Note: the PDK is modified. The flow below ran on IHP SG13G2 with a modified .lib file, in which the cells' delays, pin capacitances and power were randomly rescaled. The results are therefore not those of the original IHP SG13G2. The other PDK files (.lef, .gds, wire RC) are unchanged.

File: src/rtl/seq_pkg.sv
// Shared definitions for the pipeline session sequencer and its readback slot.
package seq_pkg;

   typedef enum logic [2:0] {
      IDLE,
      LOAD,
      RUN,
      RD_REG,
      RD_MEM,
      DONE
   } state_t;

   localparam int NUM_REGS   = 32;
   localparam int WORD_BYTES = 4;

endpackage

File: src/rtl/readback_slot.sv
// One-deep readback stage: drives the core debug port, waits READ_LAT cycles,
// then holds the captured word on a valid/ready output.
module readback_slot #(
   parameter int READ_LAT = 1
) (
   input  logic        clk,
   input  logic        rst_n,
   input  logic        clear,
   input  logic        req_valid,
   input  logic [31:0] req_addr,
   input  logic        req_is_mem,
   input  logic [4:0]  req_index,
   output logic        req_ready,
   output logic [31:0] check_address,
   output logic        data_or_reg,
   input  logic [31:0] core_value,
   output logic        out_valid,
   output logic [31:0] out_data,
   output logic        out_is_mem,
   output logic [4:0]  out_index,
   input  logic        out_ready,
   output logic        in_flight
);

   localparam int LAT_W = $clog2(READ_LAT + 1);

   logic             pending_q;
   logic [LAT_W-1:0] lat_q;
   logic             pend_mem_q;
   logic [4:0]       pend_idx_q;
   logic             capture;
   logic             take;
   logic             accept;

   // Valid/ready: a word moves when out_valid && out_ready at a rising edge;
   // out_data/out_is_mem/out_index never change while out_valid is high and
   // out_ready is low. The next read is issued on the capture edge so a
   // stream of reads overlaps the hold cycle of the previous word.
   assign capture   = pending_q && (lat_q == LAT_W'(READ_LAT)) && (!out_valid || out_ready);
   assign req_ready = !pending_q || capture;
   assign take      = req_valid && req_ready;
   assign accept    = out_valid && out_ready;
   assign in_flight = pending_q;

   always_ff @(posedge clk or negedge rst_n) begin
      if (!rst_n) begin
         pending_q     <= 1'b0;
         lat_q         <= '0;
         pend_mem_q    <= 1'b0;
         pend_idx_q    <= '0;
         check_address <= '0;
         data_or_reg   <= 1'b0;
         out_valid     <= 1'b0;
         out_data      <= '0;
         out_is_mem    <= 1'b0;
         out_index     <= '0;
      end else if (clear) begin
         pending_q     <= 1'b0;
         lat_q         <= '0;
         pend_mem_q    <= 1'b0;
         pend_idx_q    <= '0;
         check_address <= '0;
         data_or_reg   <= 1'b0;
         out_valid     <= 1'b0;
         out_data      <= '0;
         out_is_mem    <= 1'b0;
         out_index     <= '0;
      end else begin
         if (take) begin
            pending_q     <= 1'b1;
            lat_q         <= '0;
            pend_mem_q    <= req_is_mem;
            pend_idx_q    <= req_index;
            check_address <= req_addr;
            data_or_reg   <= req_is_mem;
         end else if (capture) begin
            pending_q     <= 1'b0;
            lat_q         <= '0;
            pend_mem_q    <= 1'b0;
            pend_idx_q    <= '0;
            check_address <= '0;
            data_or_reg   <= 1'b0;
         end else if (pending_q && (lat_q != LAT_W'(READ_LAT))) begin
            lat_q <= lat_q + LAT_W'(1);
         end

         if (capture) begin
            out_valid  <= 1'b1;
            out_data   <= core_value;
            out_is_mem <= pend_mem_q;
            out_index  <= pend_idx_q;
         end else if (accept) begin
            out_valid  <= 1'b0;
            out_data   <= '0;
            out_is_mem <= 1'b0;
            out_index  <= '0;
         end
      end
   end

endmodule

File: src/rtl/pipeline_sequencer.sv
// Session controller for the RISC-V core: load program, run for a budget,
// dump registers and a data-memory window back to the host.
module pipeline_sequencer
   import seq_pkg::*;
#(
   parameter int IMEM_DEPTH = 256,
   parameter int RUN_W      = 16,
   parameter int MEM_WORDS  = 16,
   parameter int READ_LAT   = 1
) (
   input  logic                          clk,
   input  logic                          rst_n,
   input  logic                          cmd_go,
   input  logic                          cmd_abort,
   input  logic [$clog2(IMEM_DEPTH):0]   prog_len,
   input  logic [RUN_W-1:0]              run_cycles,
   input  logic [31:0]                   mem_base,
   input  logic                          host_valid,
   input  logic [31:0]                   host_instr,
   output logic                          host_ready,
   output logic                          core_start,
   output logic                          core_data_or_reg,
   output logic [31:0]                   core_address,
   output logic [31:0]                   core_instruction,
   output logic [31:0]                   core_check_address,
   input  logic [31:0]                   core_value,
   output logic                          dump_valid,
   output logic [31:0]                   dump_data,
   output logic                          dump_is_mem,
   output logic [4:0]                    dump_index,
   input  logic                          dump_ready,
   output logic                          busy,
   output logic                          done,
   output logic                          err,
   output state_t                        dbg_state
);

   localparam int PL_W  = $clog2(IMEM_DEPTH) + 1;
   localparam int IDX_W = 16;

   state_t            state_q, state_d;
   logic [PL_W-1:0]   prog_len_q;
   logic [RUN_W-1:0]  run_q;
   logic [31:0]       mem_base_q;
   logic [PL_W-1:0]   k_q;
   logic [RUN_W-1:0]  run_cnt_q;
   logic [IDX_W-1:0]  iss_q;
   logic [31:0]       addr_q;
   logic [31:0]       instr_q;
   logic              err_q;

   logic              abort;
   logic              go_ok;
   logic              req_valid;
   logic [31:0]       req_addr;
   logic              req_is_mem;
   logic              req_ready;
   logic              in_flight;
   logic              phase_end;

   assign abort     = cmd_abort && (state_q != IDLE);
   assign go_ok     = (prog_len != '0) && (prog_len <= PL_W'(IMEM_DEPTH));
   // The last word of a phase has been handed over and nothing is left to issue.
   assign phase_end = dump_valid && dump_ready && !in_flight && !req_valid;

   assign core_address     = addr_q;
   assign core_instruction = instr_q;
   assign err              = err_q;
   assign dbg_state        = state_q;

   always_ff @(posedge clk or negedge rst_n) begin
      if (!rst_n) state_q <= IDLE;
      else        state_q <= state_d;
   end

   always_comb begin
      state_d    = state_q;
      host_ready = 1'b0;
      core_start = 1'b0;
      busy       = (state_q != IDLE);
      done       = 1'b0;
      req_valid  = 1'b0;
      req_addr   = '0;
      req_is_mem = 1'b0;
      case (state_q)
         IDLE: if (cmd_go && go_ok) state_d = LOAD;
         LOAD: begin
            host_ready = 1'b1;
            if (host_valid && (k_q == prog_len_q - PL_W'(1))) state_d = RUN;
         end
         RUN: begin
            // First RUN cycle keeps start low so the core captures the last word.
            core_start = (run_cnt_q != '0);
            if (run_cnt_q == run_q) state_d = RD_REG;
         end
         RD_REG: begin
            req_valid = (iss_q < IDX_W'(NUM_REGS));
            req_addr  = 32'(iss_q[4:0]);
            if (dump_valid && dump_ready && !in_flight && !req_valid)
               state_d = (MEM_WORDS == 0) ? DONE : RD_MEM;
         end
         RD_MEM: begin
            req_valid  = (iss_q < IDX_W'(MEM_WORDS));
            req_is_mem = 1'b1;
            req_addr   = mem_base_q + (32'(iss_q) << 2);
            if (dump_valid && dump_ready && !in_flight && !req_valid) state_d = DONE;
         end
         DONE: begin
            done    = 1'b1;
            state_d = IDLE;
         end
         default: state_d = IDLE;
      endcase
      if (abort) state_d = IDLE;
   end

   always_ff @(posedge clk or negedge rst_n) begin
      if (!rst_n) begin
         prog_len_q <= '0;
         run_q      <= '0;
         mem_base_q <= '0;
         k_q        <= '0;
         run_cnt_q  <= '0;
         iss_q      <= '0;
         addr_q     <= '0;
         instr_q    <= '0;
         err_q      <= 1'b0;
      end else begin
         err_q <= 1'b0;
         if (abort) begin
            k_q       <= '0;
            run_cnt_q <= '0;
            iss_q     <= '0;
            addr_q    <= '0;
            instr_q   <= '0;
         end else begin
            case (state_q)
               IDLE: if (cmd_go) begin
                  if (go_ok) begin
                     prog_len_q <= prog_len;
                     run_q      <= run_cycles;
                     mem_base_q <= mem_base;
                  end else begin
                     err_q <= 1'b1;
                  end
               end
               LOAD: if (host_valid) begin
                  addr_q  <= 32'(k_q) * WORD_BYTES;
                  instr_q <= host_instr;
                  k_q     <= (k_q == prog_len_q - PL_W'(1)) ? '0 : k_q + PL_W'(1);
               end
               RUN: begin
                  addr_q    <= '0;
                  instr_q   <= '0;
                  run_cnt_q <= (run_cnt_q == run_q) ? '0 : run_cnt_q + RUN_W'(1);
               end
               RD_REG, RD_MEM: begin
                  if (phase_end)                   iss_q <= '0;
                  else if (req_valid && req_ready) iss_q <= iss_q + IDX_W'(1);
               end
               default: ;
            endcase
         end
      end
   end

   readback_slot #(.READ_LAT(READ_LAT)) u_slot (
      .clk           (clk),
      .rst_n         (rst_n),
      .clear         (abort),
      .req_valid     (req_valid),
      .req_addr      (req_addr),
      .req_is_mem    (req_is_mem),
      .req_index     (iss_q[4:0]),
      .req_ready     (req_ready),
      .check_address (core_check_address),
      .data_or_reg   (core_data_or_reg),
      .core_value    (core_value),
      .out_valid     (dump_valid),
      .out_data      (dump_data),
      .out_is_mem    (dump_is_mem),
      .out_index     (dump_index),
      .out_ready     (dump_ready),
      .in_flight     (in_flight)
   );

endmodule

File: config.mk
export PLATFORM = ihp-sg13g2
export DESIGN_NAME = pipeline_sequencer
export DESIGN_NICKNAME = d
export VERILOG_FILES = /design/src/rtl/seq_pkg.sv /design/src/rtl/readback_slot.sv /design/src/rtl/pipeline_sequencer.sv
export SDC_FILE = /design/constraint.sdc
export NUM_CORES = 1
export LEC_CHECK = 0
export BUFFER_PORTS_ARGS = -buffer_cell sg13g2_buf_2
export CORE_MARGIN = 22
export CORE_UTILIZATION = 60
export DETAILED_ROUTE_END_ITERATION = 10
export GPL_ROUTABILITY_DRIVEN = 1
export HOLD_SLACK_MARGIN = 0.12
export LIB_FILES = /design/modified/sg13g2_stdcell_typ_1p20V_25C.lib
export PLACE_DENSITY = 0.88
export SKIP_CTS_REPAIR_TIMING = 1
export SKIP_LAST_GASP = 1
export SLEW_MARGIN = 10
export SYNTH_ARGS = -nofsm -noshare
export SYNTH_HDL_FRONTEND = slang
export SYNTH_HIERARCHICAL = 1
export SYNTH_SLANG_ARGS = --single-unit
File: constraint.sdc
create_clock -name clk -period 4.4 [get_ports clk]
set_input_delay 0.22 -clock clk [delete_from_list [all_inputs] [get_ports clk]]
set_output_delay 0.22 -clock clk [all_outputs]
set_load 0.01 [all_outputs]
File: ihp-sg13g2_excerpts/config.mk
# Excerpt of ihp-sg13g2/config.mk
# The design's config.mk overrides what is set with ?=.
export DONT_USE_CELLS += \
sg13g2_lgcp_1 \
sg13g2_sighold \
sg13g2_slgcp_1 \
sg13g2_dfrbp_2
export CORE_MARGIN ?= 17.5
export PLACE_DENSITY ?= 0.65
export MIN_ROUTING_LAYER    ?= Metal2
export MAX_ROUTING_LAYER    ?= Metal5
File: ihp-sg13g2_excerpts/tech.lef
# Excerpt of ihp-sg13g2/lef/sg13g2_tech.lef
LAYER Metal2
  TYPE ROUTING ;
  DIRECTION VERTICAL ;
  PITCH 0.48 ;
  WIDTH 0.20 ;
END Metal2
LAYER Metal3
  TYPE ROUTING ;
  DIRECTION HORIZONTAL ;
  PITCH 0.42 ;
  WIDTH 0.20 ;
END Metal3
LAYER Metal4
  TYPE ROUTING ;
  DIRECTION VERTICAL ;
  PITCH 0.48 ;
  WIDTH 0.20 ;
END Metal4
LAYER Metal5
  TYPE ROUTING ;
  DIRECTION HORIZONTAL ;
  PITCH 0.42 ;
  WIDTH 0.20 ;
END Metal5
# Excerpt of ihp-sg13g2/lef/sg13g2_stdcell.lef
SITE CoreSite
  CLASS CORE ;
  SIZE 0.48 BY 3.78 ;
END CoreSite
File: ihp-sg13g2_excerpts/setRC.tcl
# Excerpt of ihp-sg13g2/setRC.tcl
# Resistance in kohm and capacitance in pF, per um of wire. Final timing uses extracted values instead.
set_layer_rc -layer Metal2 -resistance 2.53519E-03 -capacitance 1.69121E-04
set_layer_rc -layer Metal3 -resistance 1.54329E-03 -capacitance 1.82832E-04
set_layer_rc -layer Metal4 -resistance 6.31424E-04 -capacitance 1.66454E-04
set_layer_rc -layer Metal5 -resistance 6.84051E-04 -capacitance 8.57431E-05
set_wire_rc -signal -resistance 2.07259E-03 -capacitance 1.73072E-04
set_wire_rc -clock -resistance 2.48603E-03 -capacitance 1.44812E-04
File: ihp-sg13g2_excerpts/modified/cells.lib
/* modified .lib (not the original values) */
/* An excerpt, not the whole library; the values are the modified ones that the flow read. It holds,
   for a selection of cell families, the type with the most total area after synthesis of run 1. It
   also covers part of the worst setup path after synthesis of run 1. Delay tables are given for
   some arcs of that path, cut to the rows and columns near its slews and loads. Of an arc's
   conditions, only those that set its delay on the path are kept. The other tables are samples, cut
   to their first index points. Everything else is left out. */
/* /design/modified/sg13g2_stdcell_typ_1p20V_25C.lib (modified) */
library (sg13g2_stdcell_typ_1p20V_25C) {
  delay_model : table_lookup;
  capacitive_load_unit (1,pf);
  leakage_power_unit : "1pW";
  time_unit : "1ns";
  voltage_unit : "1V";
  nom_voltage : 1.2;
  power_lut_template (POWER_7x7ds1) {
    variable_1 : input_transition_time;
    variable_2 : total_output_net_capacitance;
  }
  lu_table_template (TIMING_DELAY_7x7ds1) {
    variable_1 : input_net_transition;
    variable_2 : total_output_net_capacitance;
  }
  power_lut_template (passive_POWER_7x1ds1) {
    variable_1 : input_transition_time;
  }
  cell (sg13g2_a21o_1) {
    area : 12.7008;
    cell_leakage_power : 121.888;
    pin (X) {
      direction : "output";
      function : "((A1*A2)+B1)";
      timing () {
        related_pin : "B1";
        timing_sense : positive_unate;
        timing_type : combinational;
        when : "(A1 * !A2)";
        cell_rise (TIMING_DELAY_7x7ds1) {
          index_1 ("0.0186, 0.0966");
          index_2 ("0.001, 0.0234");
          values ( \
            "0.0428441, 0.0965374", \
            "0.0704284, 0.125386" \
          );
        }
      }
      internal_power () {
        related_pin : "B1";
        rise_power (POWER_7x7ds1) {
          index_1 ("0.0186, 0.0966, 0.174");
          index_2 ("0.001, 0.0234, 0.039");
          values ( \
            "0.00650967, 0.00694311, 0.0069446", \
            "0.00613884, 0.00650669, 0.00664636", \
            "0.00614622, 0.0063912, 0.00640736" \
          );
        }
      }
    }
    pin (A1) {
      direction : "input";
      capacitance : 0.00279911;
    }
    pin (A2) {
      direction : "input";
      capacitance : 0.00289156;
    }
    pin (B1) {
      direction : "input";
      capacitance : 0.00271058;
    }
  }
  cell (sg13g2_and4_1) {
    area : 14.5152;
    cell_leakage_power : 129.123;
    pin (X) {
      direction : "output";
      function : "(A*B*C*D)";
      timing () {
        related_pin : "A";
        timing_sense : positive_unate;
        timing_type : combinational;
        cell_rise (TIMING_DELAY_7x7ds1) {
          index_1 ("0.0186, 0.0966");
          index_2 ("0.001, 0.0234");
          values ( \
            "0.0864751, 0.149454", \
            "0.109334, 0.172834" \
          );
        }
      }
      internal_power () {
        related_pin : "D";
        rise_power (POWER_7x7ds1) {
          index_1 ("0.0186, 0.0966, 0.174");
          index_2 ("0.001, 0.0234, 0.039");
          values ( \
            "0.00910425, 0.00931853, 0.00935243", \
            "0.00892725, 0.00919665, 0.00922267", \
            "0.00892297, 0.00908332, 0.00912982" \
          );
        }
      }
    }
    pin (A) {
      direction : "input";
      capacitance : 0.00187212;
    }
    pin (B) {
      direction : "input";
      capacitance : 0.00197167;
    }
    pin (C) {
      direction : "input";
      capacitance : 0.00196804;
    }
    pin (D) {
      direction : "input";
      capacitance : 0.00197433;
    }
  }
  cell (sg13g2_buf_1) {
    area : 7.2576;
    cell_leakage_power : 126.865;
    pin (X) {
      direction : "output";
      function : "A";
    }
    pin (A) {
      direction : "input";
      capacitance : 0.00210495;
    }
  }
  cell (sg13g2_buf_8) {
    area : 23.5872;
    pin (X) {
      direction : "output";
      function : "A";
      timing () {
        related_pin : "A";
        timing_sense : positive_unate;
        timing_type : combinational;
        cell_rise (TIMING_DELAY_7x7ds1) {
          index_1 ("0.0186, 0.0966, 0.174, 0.3294");
          index_2 ("0.001, 0.1872, 0.312");
          values ( \
            "0.0324048, 0.0746524, 0.100095", \
            "0.0543335, 0.0972631, 0.12262", \
            "0.0686001, 0.112668, 0.13797", \
            "0.0892295, 0.135886, 0.160984" \
          );
        }
      }
    }
    pin (A) {
      direction : "input";
      capacitance : 0.00796618;
    }
  }
  cell (sg13g2_dfrbpq_1) {
    area : 48.9888;
    cell_leakage_power : 449.254;
    pin (Q) {
      direction : "output";
      function : "IQ";
      timing () {
        related_pin : "CLK";
        timing_sense : non_unate;
        timing_type : rising_edge;
        cell_fall (TIMING_DELAY_7x7ds1) {
          index_1 ("0.0186, 0.0966, 0.174");
          index_2 ("0.001, 0.0234");
          values ( \
            "0.115714, 0.156838", \
            "0.143921, 0.18514", \
            "0.162883, 0.20408" \
          );
        }
      }
    }
    pin (CLK) {
      direction : "input";
      capacitance : 0.00191108;
      internal_power () {
        rise_power (passive_POWER_7x1ds1) {
          index_1 ("0.0186, 0.0966");
          values ( \
            "0.0106049, 0.0102341" \
          );
        }
      }
    }
    pin (D) {
      direction : "input";
      capacitance : 0.000979538;
    }
    pin (RESET_B) {
      direction : "input";
      capacitance : 0.0035098;
    }
    ff (IQ,IQN) {
      clear : "RESET_B'";
      clocked_on : "CLK";
      next_state : "D";
    }
  }
  cell (sg13g2_inv_1) {
    area : 5.4432;
    cell_leakage_power : 52.9227;
    pin (Y) {
      direction : "output";
      function : "!(A)";
      timing () {
        related_pin : "A";
        timing_sense : negative_unate;
        timing_type : combinational;
        cell_rise (TIMING_DELAY_7x7ds1) {
          index_1 ("0.0186, 0.0966, 0.174");
          index_2 ("0.001, 0.0234, 0.039");
          values ( \
            "0.0193308, 0.0798031, 0.120449", \
            "0.0374434, 0.119736, 0.162001", \
            "0.0464917, 0.151368, 0.198563" \
          );
        }
      }
    }
    pin (A) {
      direction : "input";
      capacitance : 0.00237998;
    }
  }
  cell (sg13g2_mux2_1) {
    area : 18.144;
    cell_leakage_power : 241.412;
    pin (X) {
      direction : "output";
      function : "(!S*A0)+(S*A1)";
      timing () {
        related_pin : "A0";
        timing_sense : positive_unate;
        timing_type : combinational;
        cell_rise (TIMING_DELAY_7x7ds1) {
          index_1 ("0.0186, 0.0966, 0.174");
          index_2 ("0.001, 0.0234");
          values ( \
            "0.0832059, 0.157582", \
            "0.120608, 0.195335", \
            "0.14606, 0.221728" \
          );
        }
      }
    }
    pin (A0) {
      direction : "input";
      capacitance : 0.00261372;
    }
    pin (A1) {
      direction : "input";
      capacitance : 0.00271153;
    }
    pin (S) {
      direction : "input";
      capacitance : 0.00474729;
    }
  }
  cell (sg13g2_nand2_1) {
    area : 7.2576;
    cell_leakage_power : 126.743;
    pin (Y) {
      direction : "output";
      function : "!(A*B)";
      timing () {
        related_pin : "A";
        timing_sense : negative_unate;
        timing_type : combinational;
        cell_rise (TIMING_DELAY_7x7ds1) {
          index_1 ("0.0186, 0.0966");
          index_2 ("0.001, 0.0234");
          values ( \
            "0.0134036, 0.0512476", \
            "0.0257863, 0.0764127" \
          );
        }
      }
    }
    pin (A) {
      direction : "input";
      capacitance : 0.00271277;
    }
    pin (B) {
      direction : "input";
      capacitance : 0.00279943;
    }
  }
  cell (sg13g2_nor2_1) {
    area : 7.2576;
    cell_leakage_power : 86.2404;
    pin (Y) {
      direction : "output";
      function : "!(A+B)";
    }
    pin (A) {
      direction : "input";
      capacitance : 0.00307109;
    }
    pin (B) {
      direction : "input";
      capacitance : 0.00294825;
    }
  }
  cell (sg13g2_nor4_2) {
    area : 21.7728;
    pin (Y) {
      direction : "output";
      function : "!(A+B+C+D)";
      timing () {
        related_pin : "C";
        timing_sense : negative_unate;
        timing_type : combinational;
        cell_fall (TIMING_DELAY_7x7ds1) {
          index_1 ("0.0966, 0.174, 0.3294");
          index_2 ("0.001, 0.0468, 0.078");
          values ( \
            "0.0563988, 0.127426, 0.164539", \
            "0.0725338, 0.163737, 0.206705", \
            "0.0937531, 0.218597, 0.27262" \
          );
        }
      }
    }
    pin (A) {
      direction : "input";
      capacitance : 0.00581647;
    }
    pin (B) {
      direction : "input";
      capacitance : 0.00577433;
    }
    pin (C) {
      direction : "input";
      capacitance : 0.00572878;
    }
    pin (D) {
      direction : "input";
      capacitance : 0.00558931;
    }
  }
  cell (sg13g2_o21ai_1) {
    area : 9.072;
    cell_leakage_power : 192.493;
    pin (Y) {
      direction : "output";
      function : "!((A1+A2)*B1)";
      timing () {
        related_pin : "A1";
        timing_sense : negative_unate;
        timing_type : combinational;
        cell_rise (TIMING_DELAY_7x7ds1) {
          index_1 ("0.0186, 0.0966, 0.174");
          index_2 ("0.001, 0.0234");
          values ( \
            "0.0454522, 0.152066", \
            "0.0648368, 0.174102", \
            "0.0774411, 0.19296" \
          );
        }
      }
    }
    pin (A1) {
      direction : "input";
      capacitance : 0.0034727;
    }
    pin (A2) {
      direction : "input";
      capacitance : 0.00344082;
    }
    pin (B1) {
      direction : "input";
      capacitance : 0.00330592;
    }
  }
  cell (sg13g2_or2_1) {
    area : 9.072;
    cell_leakage_power : 142.47;
    pin (X) {
      direction : "output";
      function : "(A+B)";
    }
    pin (A) {
      direction : "input";
      capacitance : 0.0021725;
    }
    pin (B) {
      direction : "input";
      capacitance : 0.00202147;
    }
  }
  cell (sg13g2_or2_2) {
    area : 10.8864;
    pin (X) {
      direction : "output";
      function : "(A+B)";
      timing () {
        related_pin : "B";
        timing_sense : positive_unate;
        timing_type : combinational;
        cell_fall (TIMING_DELAY_7x7ds1) {
          index_1 ("0.0186, 0.0966");
          index_2 ("0.001, 0.0468");
          values ( \
            "0.116512, 0.196639", \
            "0.15153, 0.231907" \
          );
        }
      }
    }
    pin (A) {
      direction : "input";
      capacitance : 0.00216136;
    }
    pin (B) {
      direction : "input";
      capacitance : 0.00200959;
    }
  }
  cell (sg13g2_tielo) {
    area : 7.2576;
    cell_leakage_power : 41.0721;
    pin (L_LO) {
      direction : "output";
      function : "0";
    }
  }
  cell (sg13g2_xnor2_1) {
    area : 14.5152;
    cell_leakage_power : 188.924;
    pin (Y) {
      direction : "output";
      function : "!(A^B)";
      timing () {
        related_pin : "B";
        timing_sense : positive_unate;
        timing_type : combinational;
        when : "A";
        cell_fall (TIMING_DELAY_7x7ds1) {
          index_1 ("0.0186, 0.0966, 0.174");
          index_2 ("0.001, 0.0234");
          values ( \
            "0.0776951, 0.176245", \
            "0.112275, 0.213431", \
            "0.134728, 0.237133" \
          );
        }
      }
    }
    pin (A) {
      direction : "input";
      capacitance : 0.00556557;
    }
    pin (B) {
      direction : "input";
      capacitance : 0.00503743;
    }
  }
}
# results with the modified .lib
# Cells and area after synthesis of run 1, for the excerpt's cell types
# synth_cells_by_type
lib_cell	count	area_um2
dfrbpq_1	222	10875.5
and4_1	78	1132.2
a21o_1	84	1066.9
nand2_1	145	1052.4
mux2_1	48	870.9
buf_1	103	747.5
xnor2_1	48	696.7
nor2_1	77	558.8
o21ai_1	38	344.7
inv_1	36	196.0
buf_8	8	188.7
nor4_2	7	152.4
or2_1	6	54.4
or2_2	4	43.5
tielo	1	7.3
other types (26)	278	3093.3
all cells	1183	21081.2

# Slew, load and delay along the worst setup path after synthesis of run 1
# OpenSTA, ideal clock, no wires.
# synth_path_start
path_kind	register to register
launch_clock_arrival_ns	0.0000
# synth_path_arcs
lib_cell	pins	edge_in_out	input_slew_ns	load_cap_pF	arc_delay_ns
dfrbpq_1	CLK -> Q	rise -> fall	0.0000	0.0175	0.1392
buf_16	A -> X	fall -> fall	0.0463	0.0319	0.0474
a21o_1	A1 -> X	fall -> fall	0.0133	0.0061	0.0846
a221oi_1	B1 -> Y	fall -> rise	0.0297	0.0088	0.1374
nor3_2	B -> Y	rise -> fall	0.1446	0.0052	0.0702
or2_2	B -> X	fall -> fall	0.0438	0.0138	0.1502
nor4_2	B -> Y	fall -> rise	0.0502	0.0088	0.1634
nor4_2	C -> Y	rise -> fall	0.1373	0.0059	0.0736
nor3_2	A -> Y	fall -> rise	0.0454	0.0196	0.1620
buf_8	A -> X	rise -> rise	0.1582	0.0571	0.0789
nor4_2	D -> Y	rise -> fall	0.0272	0.0050	0.0310
xnor2_1	B -> Y	fall -> fall	0.0371	0.0055	0.1059
nor2_2	B -> Y	fall -> rise	0.0589	0.0019	0.0446
and4_1	A -> X	rise -> rise	0.0340	0.0028	0.0960
a21o_1	B1 -> X	rise -> rise	0.0290	0.0010	0.0465
# synth_capture
arrival_time_ns	1.4308
required_ns	4.3139
setup_slack_ns	2.8831

# results with the modified .lib
==> reports/metrics.yaml, run 1 <==
numCtsBuffers: 33
path_class: "flop to flop"
synth.distinct_cells: 41
drt_first_iter_violations: 472
setup_viol_count_final: 0
drtAntennaViolNets: 0
place_hpwl_microns: 34400
cts_tree: "built"
dpl_worst_slack_ns: 2.61
cp_max_fo: 8
cts.sinks: 222
required_ns: 4.46
post_drt_wl_per_cell_microns: 29.2
antenna_found_initial: 0
clock_skew_ns: 0.00497
vdd_ir_drop_max_mv: 6.64
die_area_sq_um: 53600
synth_common_cells: "222 x dfrbpq_1, 145 x nand2_1, 103 x buf_1, 84 x a21o_1, 78 x and4_1"
finalInstanceArea_sq_um: 24600
ctsRootBufferMaster: "buf_8"
viasPerCell: 6.28
drc_errors: 0
drv_fanout: 0
grt_usage: 0.104
fin_tns_setup_ns: 0
grt-ovfl-total: 0
synth_top_area_cell: "dfrbpq_1"
crit_start: "mem_base_q[2]$_DFFE_PN0P_"
rows: 49
max_cap_violations: 0
min_path_type: "primary input to flop"
design.core.area_sq_um: 34700
synth_top_area_share: 0.516
period_share: 0.409
initial_core_util: 0.608
worst_slack_ns: 2.60
final_nets: 1610
synth_most_common_cell: "dfrbpq_1"
fillers: 1486
cp-start-kind: "flop"
ys_seq_area_frac: 0.516
diodes: 0
place.port_buffers: 247
gp_congestion: 0.614
cts_buffer_depth: 3
dieWidth_microns: 231
endpoint_kind: "flop"
grt_pass1_vias: 9368
crit_path_end: "u_slot/check_address[27]$_DFFE_PN0P_"
die_h_microns: 231
tap_cells: 0
clock_latency_ns: 0.16
slew-limit-headroom: 0.860
ys_warn_count: 4
p_per_area_nw_per_um2: 297
grt_pass1_wl_microns: 66000
dr.pass1.iters: 6
placedInstanceArea_sq_um: 23200
ys_ff_latch: 222
crit_arrival_ns: 1.87
timing.rr.end: "u_slot/check_address[27]$_DFFE_PN0P_"
tightest_slew_ns: 0.351
status: "complete, no violations"
rsz0062_at_grt: "false"
ys.flop_type: "dfrbpq_1"
regToRegSetupSlack_ns: 2.60
clkTransAtPathRegs_ns: 0.01
area_growth_pct: 16.7
rr_startpoint: "mem_base_q[2]$_DFFE_PN0P_"
layout-drive-gt1-share: 0.219
syn_inst: 1183
synth_area_sq_um: 21100
reg2reg_depth: 13
hold_viol: 0
min_period_ns: 1.80
max_freq_mhz: 555
ios: 271
syn_area_per_cell_sq_um: 17.8
num_vias: 9311
htree_levels: 2
p_leak_uw: 0.670
synth_area_leaders: "dfrbpq_1 52%, and4_1 5.4%, a21o_1 5.1%"
maxSlewViolCount: 0
grt_start_max_net_pins: 9
wl_microns: 43200
## logic make-up after synthesis
kind of cell	share of synthesized area
compound gates	0.109
xor+xnor	0.0606
buf+inv	0.0654
flops	0.516
mux	0.0423
other cells	0.000344
simple gates	0.207
## worst max-delay path: stages, from the launching register on
cell      delay, ns
dfrbpq_1       0.15
a21o_1         0.11
a221oi_1       0.16
nor3_2         0.08
or2_2          0.16
nor4_2         0.19
nor4_2         0.08
nor3_2         0.24
buf_1          0.16
nor3_2         0.07
xnor2_1        0.11
nor2_2         0.05
and4_1         0.10
a21o_1         0.05
## through the flow
step / util / hold slack (ns) / instances / total power [uW]
CTS: 0.710 / 0.143 / 1482 / 7320
global route: 0.710 / 0.144 / 1482 / 7600
detailed placement: 0.669 / 0.205 / 1448 / 5340
global placement: 0.669 / 0.202 / 1448 / 5280
floorplan: - / 0.200 / 1205 / 4820
finish: 0.710 / 0.161 / 1482 / 7310
## registers in the layout, summed over array words and instances, names as in the netlist, 9 cells and up
register              flops
run_q                    16
iss_q                    16
prog_len_q                9
u_slot/out_data          32
core_instruction         32
core_address              9
mem_base_q               32
run_cnt_q                16
u_slot/check_address     32
k_q                       9
## metal layers
metal | vias up | wire length [microns] | global-route usage
Metal5 | - | 0 | 0
Metal4 | 0 | 1380 | 0.00163
Metal3 | 221 | 19000 | 0.160
Metal2 | 4315 | 22800 | 0.264
Metal1 | 4775 | - | -
## final cells by class
| class | count | area [sq um] | share of cell area |
|---|---|---|---|
| clock buffer | 34 | 1400 | 0.0570 |
| inverter | 37 | 203 | 0.00826 |
| multi-input combinational | 795 | 8820 | 0.358 |
| sequential | 222 | 10900 | 0.442 |
| tie | 23 | 167 | 0.00678 |
| timing repair buffer | 371 | 3140 | 0.128 |
## layout by cell type, fill, tap and decap left out, drive strengths merged, types with 21 or more instances in the layout
master  count
nor2       91
dfrbpq    222
xor2       40
a21o       84
o21ai      38
nand3      21
mux2       49
and4       79
a21oi      80
tielo      23
inv        37
buf       405
nand2     145
xnor2      48
## how the worst min path moves through the flow
stage,start,end,slack [ns],cells after the start
floorplan,k_q[6]$_DFFE_PN0P_,core_address[8]$_DFFE_PN0P_,0.20,2
global placement,core_instruction[24]$_DFFE_PN0P_,core_instruction[24]$_DFFE_PN0P_,0.20,2
detailed placement,core_instruction[29]$_DFFE_PN0P_,core_instruction[29]$_DFFE_PN0P_,0.20,2
CTS,mem_base[20],mem_base_q[20]$_DFFE_PN0P_,0.14,3
global route,mem_base[20],mem_base_q[20]$_DFFE_PN0P_,0.14,3
finish,mem_base[12],mem_base_q[12]$_DFFE_PN0P_,0.16,3
## where the power goes
part | internal, uW | switching [uW]
Combinational | 860 | 887
Sequential | 3330 | 283
Clock | 1480 | 466
Total | 5670 | 1640
Note: power is estimated with default switching activity, not from simulation.
==> run 2, diff against run 1 <==
- ABC_AREA: unset -> 1
- CORE_UTILIZATION: 60 -> 50
- PLACE_DENSITY: 0.88 -> 0.79
- clock period: 4.4 -> 1.6 ns (I/O delays scaled with it)
# results with the modified .lib
==> reports/metrics.yaml, run 2 <==
status: "complete, no violations"
ys_ff_latch: 222  # unchanged
crit_arrival_ns: 1.33  # -0.54 ns
synth_area_sq_um: 20400  # -3.0%
grt_usage: 0.0909  # -0.0127
global_route.usage.metal4: 0  # -0.00163
synth_top_area_cell: "dfrbpq_1"
synth_most_common_cell: "nand2_1"
p_per_area_nw_per_um2: 803  # +170%
cts_tree: "built"
vdd_ir_drop_max_mv: 32.7  # +390%
cts_buffer_depth: 3  # unchanged
max_cap_violations: 0  # unchanged
ys_seq_area_frac: 0.532  # +0.0162
rows: 53  # +8.2%
crit_chain: "nand2b_1, nand2_2, nand2_2, nand3_1, nand3_1, nand2_2, nand3_1, nand2_2, nand3_1, nand2_2, nand3_1, nand2_2, nand2_2, nand2_2, nand2_2, nand2_2, nand4_1, inv_4, nand3_1, nand2b_2, nand3_1, inv_2, nand4_1, nand2_1"
synth_top_area_share: 0.532  # +0.0162
fin_tns_setup_ns: 0  # unchanged
grt-busiest-layer: "Metal2"
setup_viol_count_final: 0  # unchanged
fillers: 1897  # +28%
die_area_sq_um: 60600  # +13%
clkTransAtPathRegs_ns: 0.01  # about the same
syn_area_per_cell_sq_um: 15.5  # -13%
hold_viol: 0  # unchanged
ys.flop_type: "dfrbpq_1"
rsz0062_at_grt: "false"
grt_pass1_wl_microns: 65500  # -0.80%
initial_core_util: 0.505  # -0.103
tap_cells: 0  # unchanged
post_drt_wl_per_cell_microns: 27.2  # -6.7%
ios: 271  # unchanged
drt_first_iter_violations: 553  # +17%
min_path_type: "flop to flop"
cp_max_fo: 8  # unchanged
diodes: 0  # unchanged
dr.pass1.iters: 5  # -1
area_growth_pct: 28.4
antenna_found_initial: 0  # unchanged
synth_common_cells: "293 x nand2_1, 222 x dfrbpq_1, 186 x inv_1, 178 x nand3_1, 74 x o21ai_1"
num_vias: 10200  # +10%
drv_fanout: 0  # unchanged
htree_levels: 2  # unchanged
die_h_microns: 246  # +6.4%
gp_congestion: 0.602  # -1.9%
endpoint_kind: "flop"
p_leak_uw: 0.935  # +40%
grt_pass1_vias: 9639  # +2.9%
grt_use_metal2: 0.221  # -0.0427
clock_skew_ns: 0.00710  # +0.00213 ns
clock_latency_ns: 0.16  # about the same
synth_area_leaders: "dfrbpq_1 53%, nand2_1 10%, nand3_1 7.9%"
drc_errors: 0  # unchanged
crit_path_frequent_cell: "nand2_2"
dieWidth_microns: 246  # +6.4%
path_class: "flop to flop"
required_ns: 1.67  # -2.79 ns
layout_commonest_cell: "nand2_1"
crit_slowest_cell: "dfrbpq_1"
final_nets: 1894  # +18%
tightest_slew_ns: 0.191  # -0.160 ns
utilization: 0.648  # -0.0615
critical_path.max_stage_delay_ns: 0.19  # -0.05 ns
ys_warn_count: 4  # unchanged
mostFrequentLayoutCells: "293 x nand2_1, 249 x buf_2, 222 x dfrbpq_1"
grt_start_max_net_pins: 9  # unchanged
numCtsBuffers: 33  # unchanged
syn_inst: 1316  # +11%
cp-start-kind: "flop"
holdWs_ns: 0.190  # +0.0293 ns
design.core.area_sq_um: 40500  # +17%
synth.distinct_cells: 32  # -22%
place.port_buffers: 247  # unchanged
min_period_ns: 1.25  # -0.549 ns
grt-ovfl-total: 0  # unchanged
cts.sinks: 222  # unchanged
period_share: 0.783  # +0.373
ctsRootBufferMaster: "buf_8"
drtAntennaViolNets: 0  # unchanged
grt_use_metal3: 0.150  # -0.0105
viasPerCell: 5.80  # -7.6%
wl_microns: 48100  # +11%
slew-limit-headroom: 0.924  # +0.0638
place_hpwl_microns: 35000  # +1.7%
maxSlewViolCount: 0  # unchanged
layout-drive-gt1-share: 0.183  # -0.0352
max_freq_mhz: 798  # +44%
-- run 2: changes by cell type after synthesis, sizes merged, moves of 39 or more --
cell   delta
a21o     -74
a21oi    -70
and4     -79
buf      -39
inv     +168
nand2   +164
nand3   +157
nor2     -72
-- run 2: logic make-up after synthesis --
| logic type | count (synthesis) | share of synthesized area |
|---|---|---|
| flip-flops | 222 | 0.532 |
| buffers and inverters | 294 | 0.100 |
| AO/OA/AOI/OAI | 95 | 0.0445 |
| multiplexers | 56 | 0.0497 |
| XOR/XNOR | 20 | 0.0142 |
| other | 1 | 0.000355 |
| AND/OR/NAND/NOR | 628 | 0.259 |
-- run 2: cell type report --
class / instances / area [sq um] / area share
Timing Repair Buffer: 483 / 5110 / 0.195
Inverter: 205 / 1180 / 0.0448
Multi-Input combinational cell: 799 / 7510 / 0.286
Sequential cell: 222 / 10900 / 0.414
Tie cell: 23 / 167 / 0.00636
Clock buffer: 34 / 1400 / 0.0534
-- run 2: metal layers --
metal | vias up | wire [microns]
Metal5 | - | 11
Metal4 | 2 | 1970
Metal3 | 289 | 20500
Metal2 | 4695 | 25600
Metal1 | 5261 | -
-- run 2: worst paths after layout --
path	startpoint	endpoint	slack (ns)	cells after the start
setup / recovery	iss_q[1]$_DFFE_PN0P_	u_slot/check_address[31]$_DFFE_PN0P_	0.35	24
hold / removal	u_slot/pend_idx_q[0]$_DFFE_PN0P_	u_slot/out_index[0]$_DFFE_PN0P_	0.19	2
setup reg to reg	iss_q[1]$_DFFE_PN0P_	u_slot/check_address[31]$_DFFE_PN0P_	0.35	24
hold reg to reg	u_slot/pend_idx_q[0]$_DFFE_PN0P_	u_slot/out_index[0]$_DFFE_PN0P_	0.19	2
max in group asynchronous	rst_n	u_slot/out_data[6]$_DFFE_PN0P_	0.81	7
min in group asynchronous	rst_n	prog_len_q[6]$_DFFE_PN0P_	0.30	2
-- run 2: critical path, delay by kind of cell, from the launching register on --
kind / cells / cell delay (ns)
simple gates: 22 / 0.87
buf+inv: 2 / 0.08
flops: 1 / 0.19
-- run 2: report_power, final --
group	internal, uW	switching, uW
clock	4080	1330
sequential	9440	803
combinational	2740	2690
-- run 2: per-stage QoR --
| stage | cells | power (uW) | worst slack [ns] | area (sq um) |
|---|---|---|---|---|
| floorplan | 1338 | 13600 | 0.503 | 20600 |
| global placement | 1606 | 15100 | 0.413 | 22800 |
| detailed placement | 1606 | 15300 | 0.353 | 22800 |
| CTS | 1640 | 20700 | 0.348 | 24200 |
| global route | 1766 | 22000 | 0.208 | 26200 |
| finish | 1766 | 21100 | 0.348 | 26200 |
==> run 3, diff against run 2 <==
- CORE_UTILIZATION: 50 -> 55
- PLACE_DENSITY: 0.79 -> 0.82
- clock period: 1.6 -> 1.3 ns (I/O delays scaled with it)
# results with the modified .lib
==> reports/metrics.yaml, run 3 (synthesis gave the netlist of run 2 again) <==
multi_input_area_sq_um: 7520  # +0.14%
rr_startpoint: "iss_q[3]$_DFFE_PN0P_"
vdd_ir_drop_max_mv: 32.9  # +0.78%
ctsRootBufferMaster: "buf_8"
p_leak_uw: 0.752  # -20%
tap_cells: 0  # unchanged
hold_viol: 0  # unchanged
grt-ovfl-total: 0  # unchanged
design.core.area_sq_um: 36400  # -10%
dieWidth_microns: 237  # -3.8%
mostFrequentLayoutCells: "293 x nand2_1, 257 x buf_2, 220 x dfrbpq_1"
diodes: 0  # unchanged
cts_buffer_depth: 3  # unchanged
clock_latency_ns: 0.15  # about the same
rsz0062_at_grt: "true"
rows: 50  # -5.7%
min_path_type: "primary input to asynchronous set/reset pin"
max_freq_mhz: 822  # +2.9%
min_period_ns: 1.22  # -0.0351 ns
drc_errors: 0  # unchanged
initial_core_util: 0.562  # +0.0570
tightest_slew_ns: 0.189  # -0.00197 ns
cp_max_fo: 8  # unchanged
period_share: 0.936  # +0.154
drt_first_iter_violations: 679  # +23%
cp-start-kind: "flop"
dr.pass1.iters: 4  # -1
max_cap_violations: 0  # unchanged
fin_tns_setup_ns: 0  # unchanged
htree_levels: 2  # unchanged
ios: 271  # unchanged
placedInstanceArea_sq_um: 22800  # +0.28%
crit_start: "iss_q[3]$_DFFE_PN0P_"
crit_arrival_ns: 1.28  # -0.05 ns
gp_congestion: 0.551  # -8.6%
grt_usage: 0.0954  # +0.00446
p_per_area_nw_per_um2: 985  # +23%
holdWs_ns: 0.133  # -0.0576 ns
maxSlewViolCount: 0  # unchanged
die_h_microns: 237  # -3.8%
grt_pass1_vias: 9417  # -2.3%
fillers: 1545  # -19%
cts.sinks: 222  # unchanged
layout-drive-gt1-share: 0.190  # +0.00632
path_class: "flop to flop"
post_drt_wl_per_cell_microns: 26.5  # -2.7%
grt_start_max_net_pins: 9  # unchanged
finalInstanceArea_sq_um: 26400  # +0.63%
place_hpwl_microns: 34000  # -2.7%
num_vias: 10300  # +0.22%
viasPerCell: 5.77  # -0.62%
endpoint_kind: "flop"
drv_fanout: 0  # unchanged
setup_viol_count_final: 0  # unchanged
required_ns: 1.37  # -0.30 ns
power.total_uw: 26000  # +23%
layout_commonest_cell: "nand2_1"
drtAntennaViolNets: 0  # unchanged
final_nets: 1909  # +0.79%
clkTransAtPathRegs_ns: 0.01  # about the same
cts_tree: "built"
slew-limit-headroom: 0.925  # about the same
grt_pass1_wl_microns: 63200  # -3.5%
numCtsBuffers: 33  # unchanged
regArea_sq_um: 10900  # about the same
status: "complete, no violations"
area_growth_pct: 29.2
place.port_buffers: 247  # unchanged
clock_skew_ns: 0.00524  # -0.00186 ns
antenna_found_initial: 0  # unchanged
wl_microns: 47200  # -1.9%
die_area_sq_um: 56100  # -7.5%
[run 3: cell count changes in the layout (fill, tap and decap cells not counted), sizes merged]
cell	before	now
dlygate4sd3	126	128
buf	391	404
[run 3: where the power goes]
part           switching (uW)  internal (uW)  total, uW
combinational            3370           3480       6840
clock                    1570           5020       6590
sequential                953          11600      12600
[run 3: final cells by class]
| class | count | area share |
|---|---|---|
| timing repair buffer | 498 | 0.199 |
| multi-input combinational | 799 | 0.285 |
| tie | 23 | 0.00632 |
| inverter | 205 | 0.0446 |
| clock buffer | 34 | 0.0531 |
| sequential | 222 | 0.412 |
[run 3: final timing paths]
check / endpoint / slack (ns) / cells past startpoint
setup / recovery: u_slot/check_address[29]$_DFFE_PN0P_ / 0.08 / 25
hold / removal: prog_len_q[6]$_DFFE_PN0P_ / 0.13 / 2
setup reg to reg: u_slot/check_address[29]$_DFFE_PN0P_ / 0.08 / 25
hold reg to reg: u_slot/check_address[2]$_DFFE_PN0P_ / 0.19 / 2
max in group asynchronous: run_q[13]$_DFFE_PN0P_ / 0.84 / 5
min in group clk: u_slot/check_address[2]$_DFFE_PN0P_ / 0.19 / 2
[run 3: metal layers]
layer / wire, microns / vias to the layer above / global-route usage
Metal3: 19500 / 336 / 0.150
Metal4: 2160 / 0 / 0.00103
Metal5: 0 / - / 0
Metal2: 25500 / 4651 / 0.240
Metal1: - / 5283 / -
[run 3: metrics by stage]
stage | util | setup slack [ns] | cells
6_report | 0.726 | 0.0827 | 1781
5_1_grt | 0.726 | -0.0317 | 1781
4_1_cts | 0.667 | 0.0343 | 1646
3_5_place_dp | 0.628 | 0.0605 | 1612
3_3_place_gp | 0.628 | 0.109 | 1612
2_1_floorplan | - | 0.203 | 1338
[run 3: worst max-delay path, cell delays in order, from the launching register on]
cell and delay [ns]:
dfrbpq_1 0.17, inv_4 0.04, nand2b_1 0.03, nand2_1 0.03, inv_1 0.03, nand3_1 0.06
nand2_2 0.03, nand3_1 0.06, nand2_2 0.02, nand3_1 0.06, nand2_2 0.03, nand3_1 0.04
nand2_2 0.03, nand2_2 0.03, nand2_2 0.02, nand2_2 0.03, nand2_2 0.03, nand4_1 0.05
buf_2 0.06, inv_4 0.04, nand3_1 0.07, nand2b_2 0.02, nand3_1 0.04, inv_2 0.03
nand4_1 0.06, nand2_1 0.02
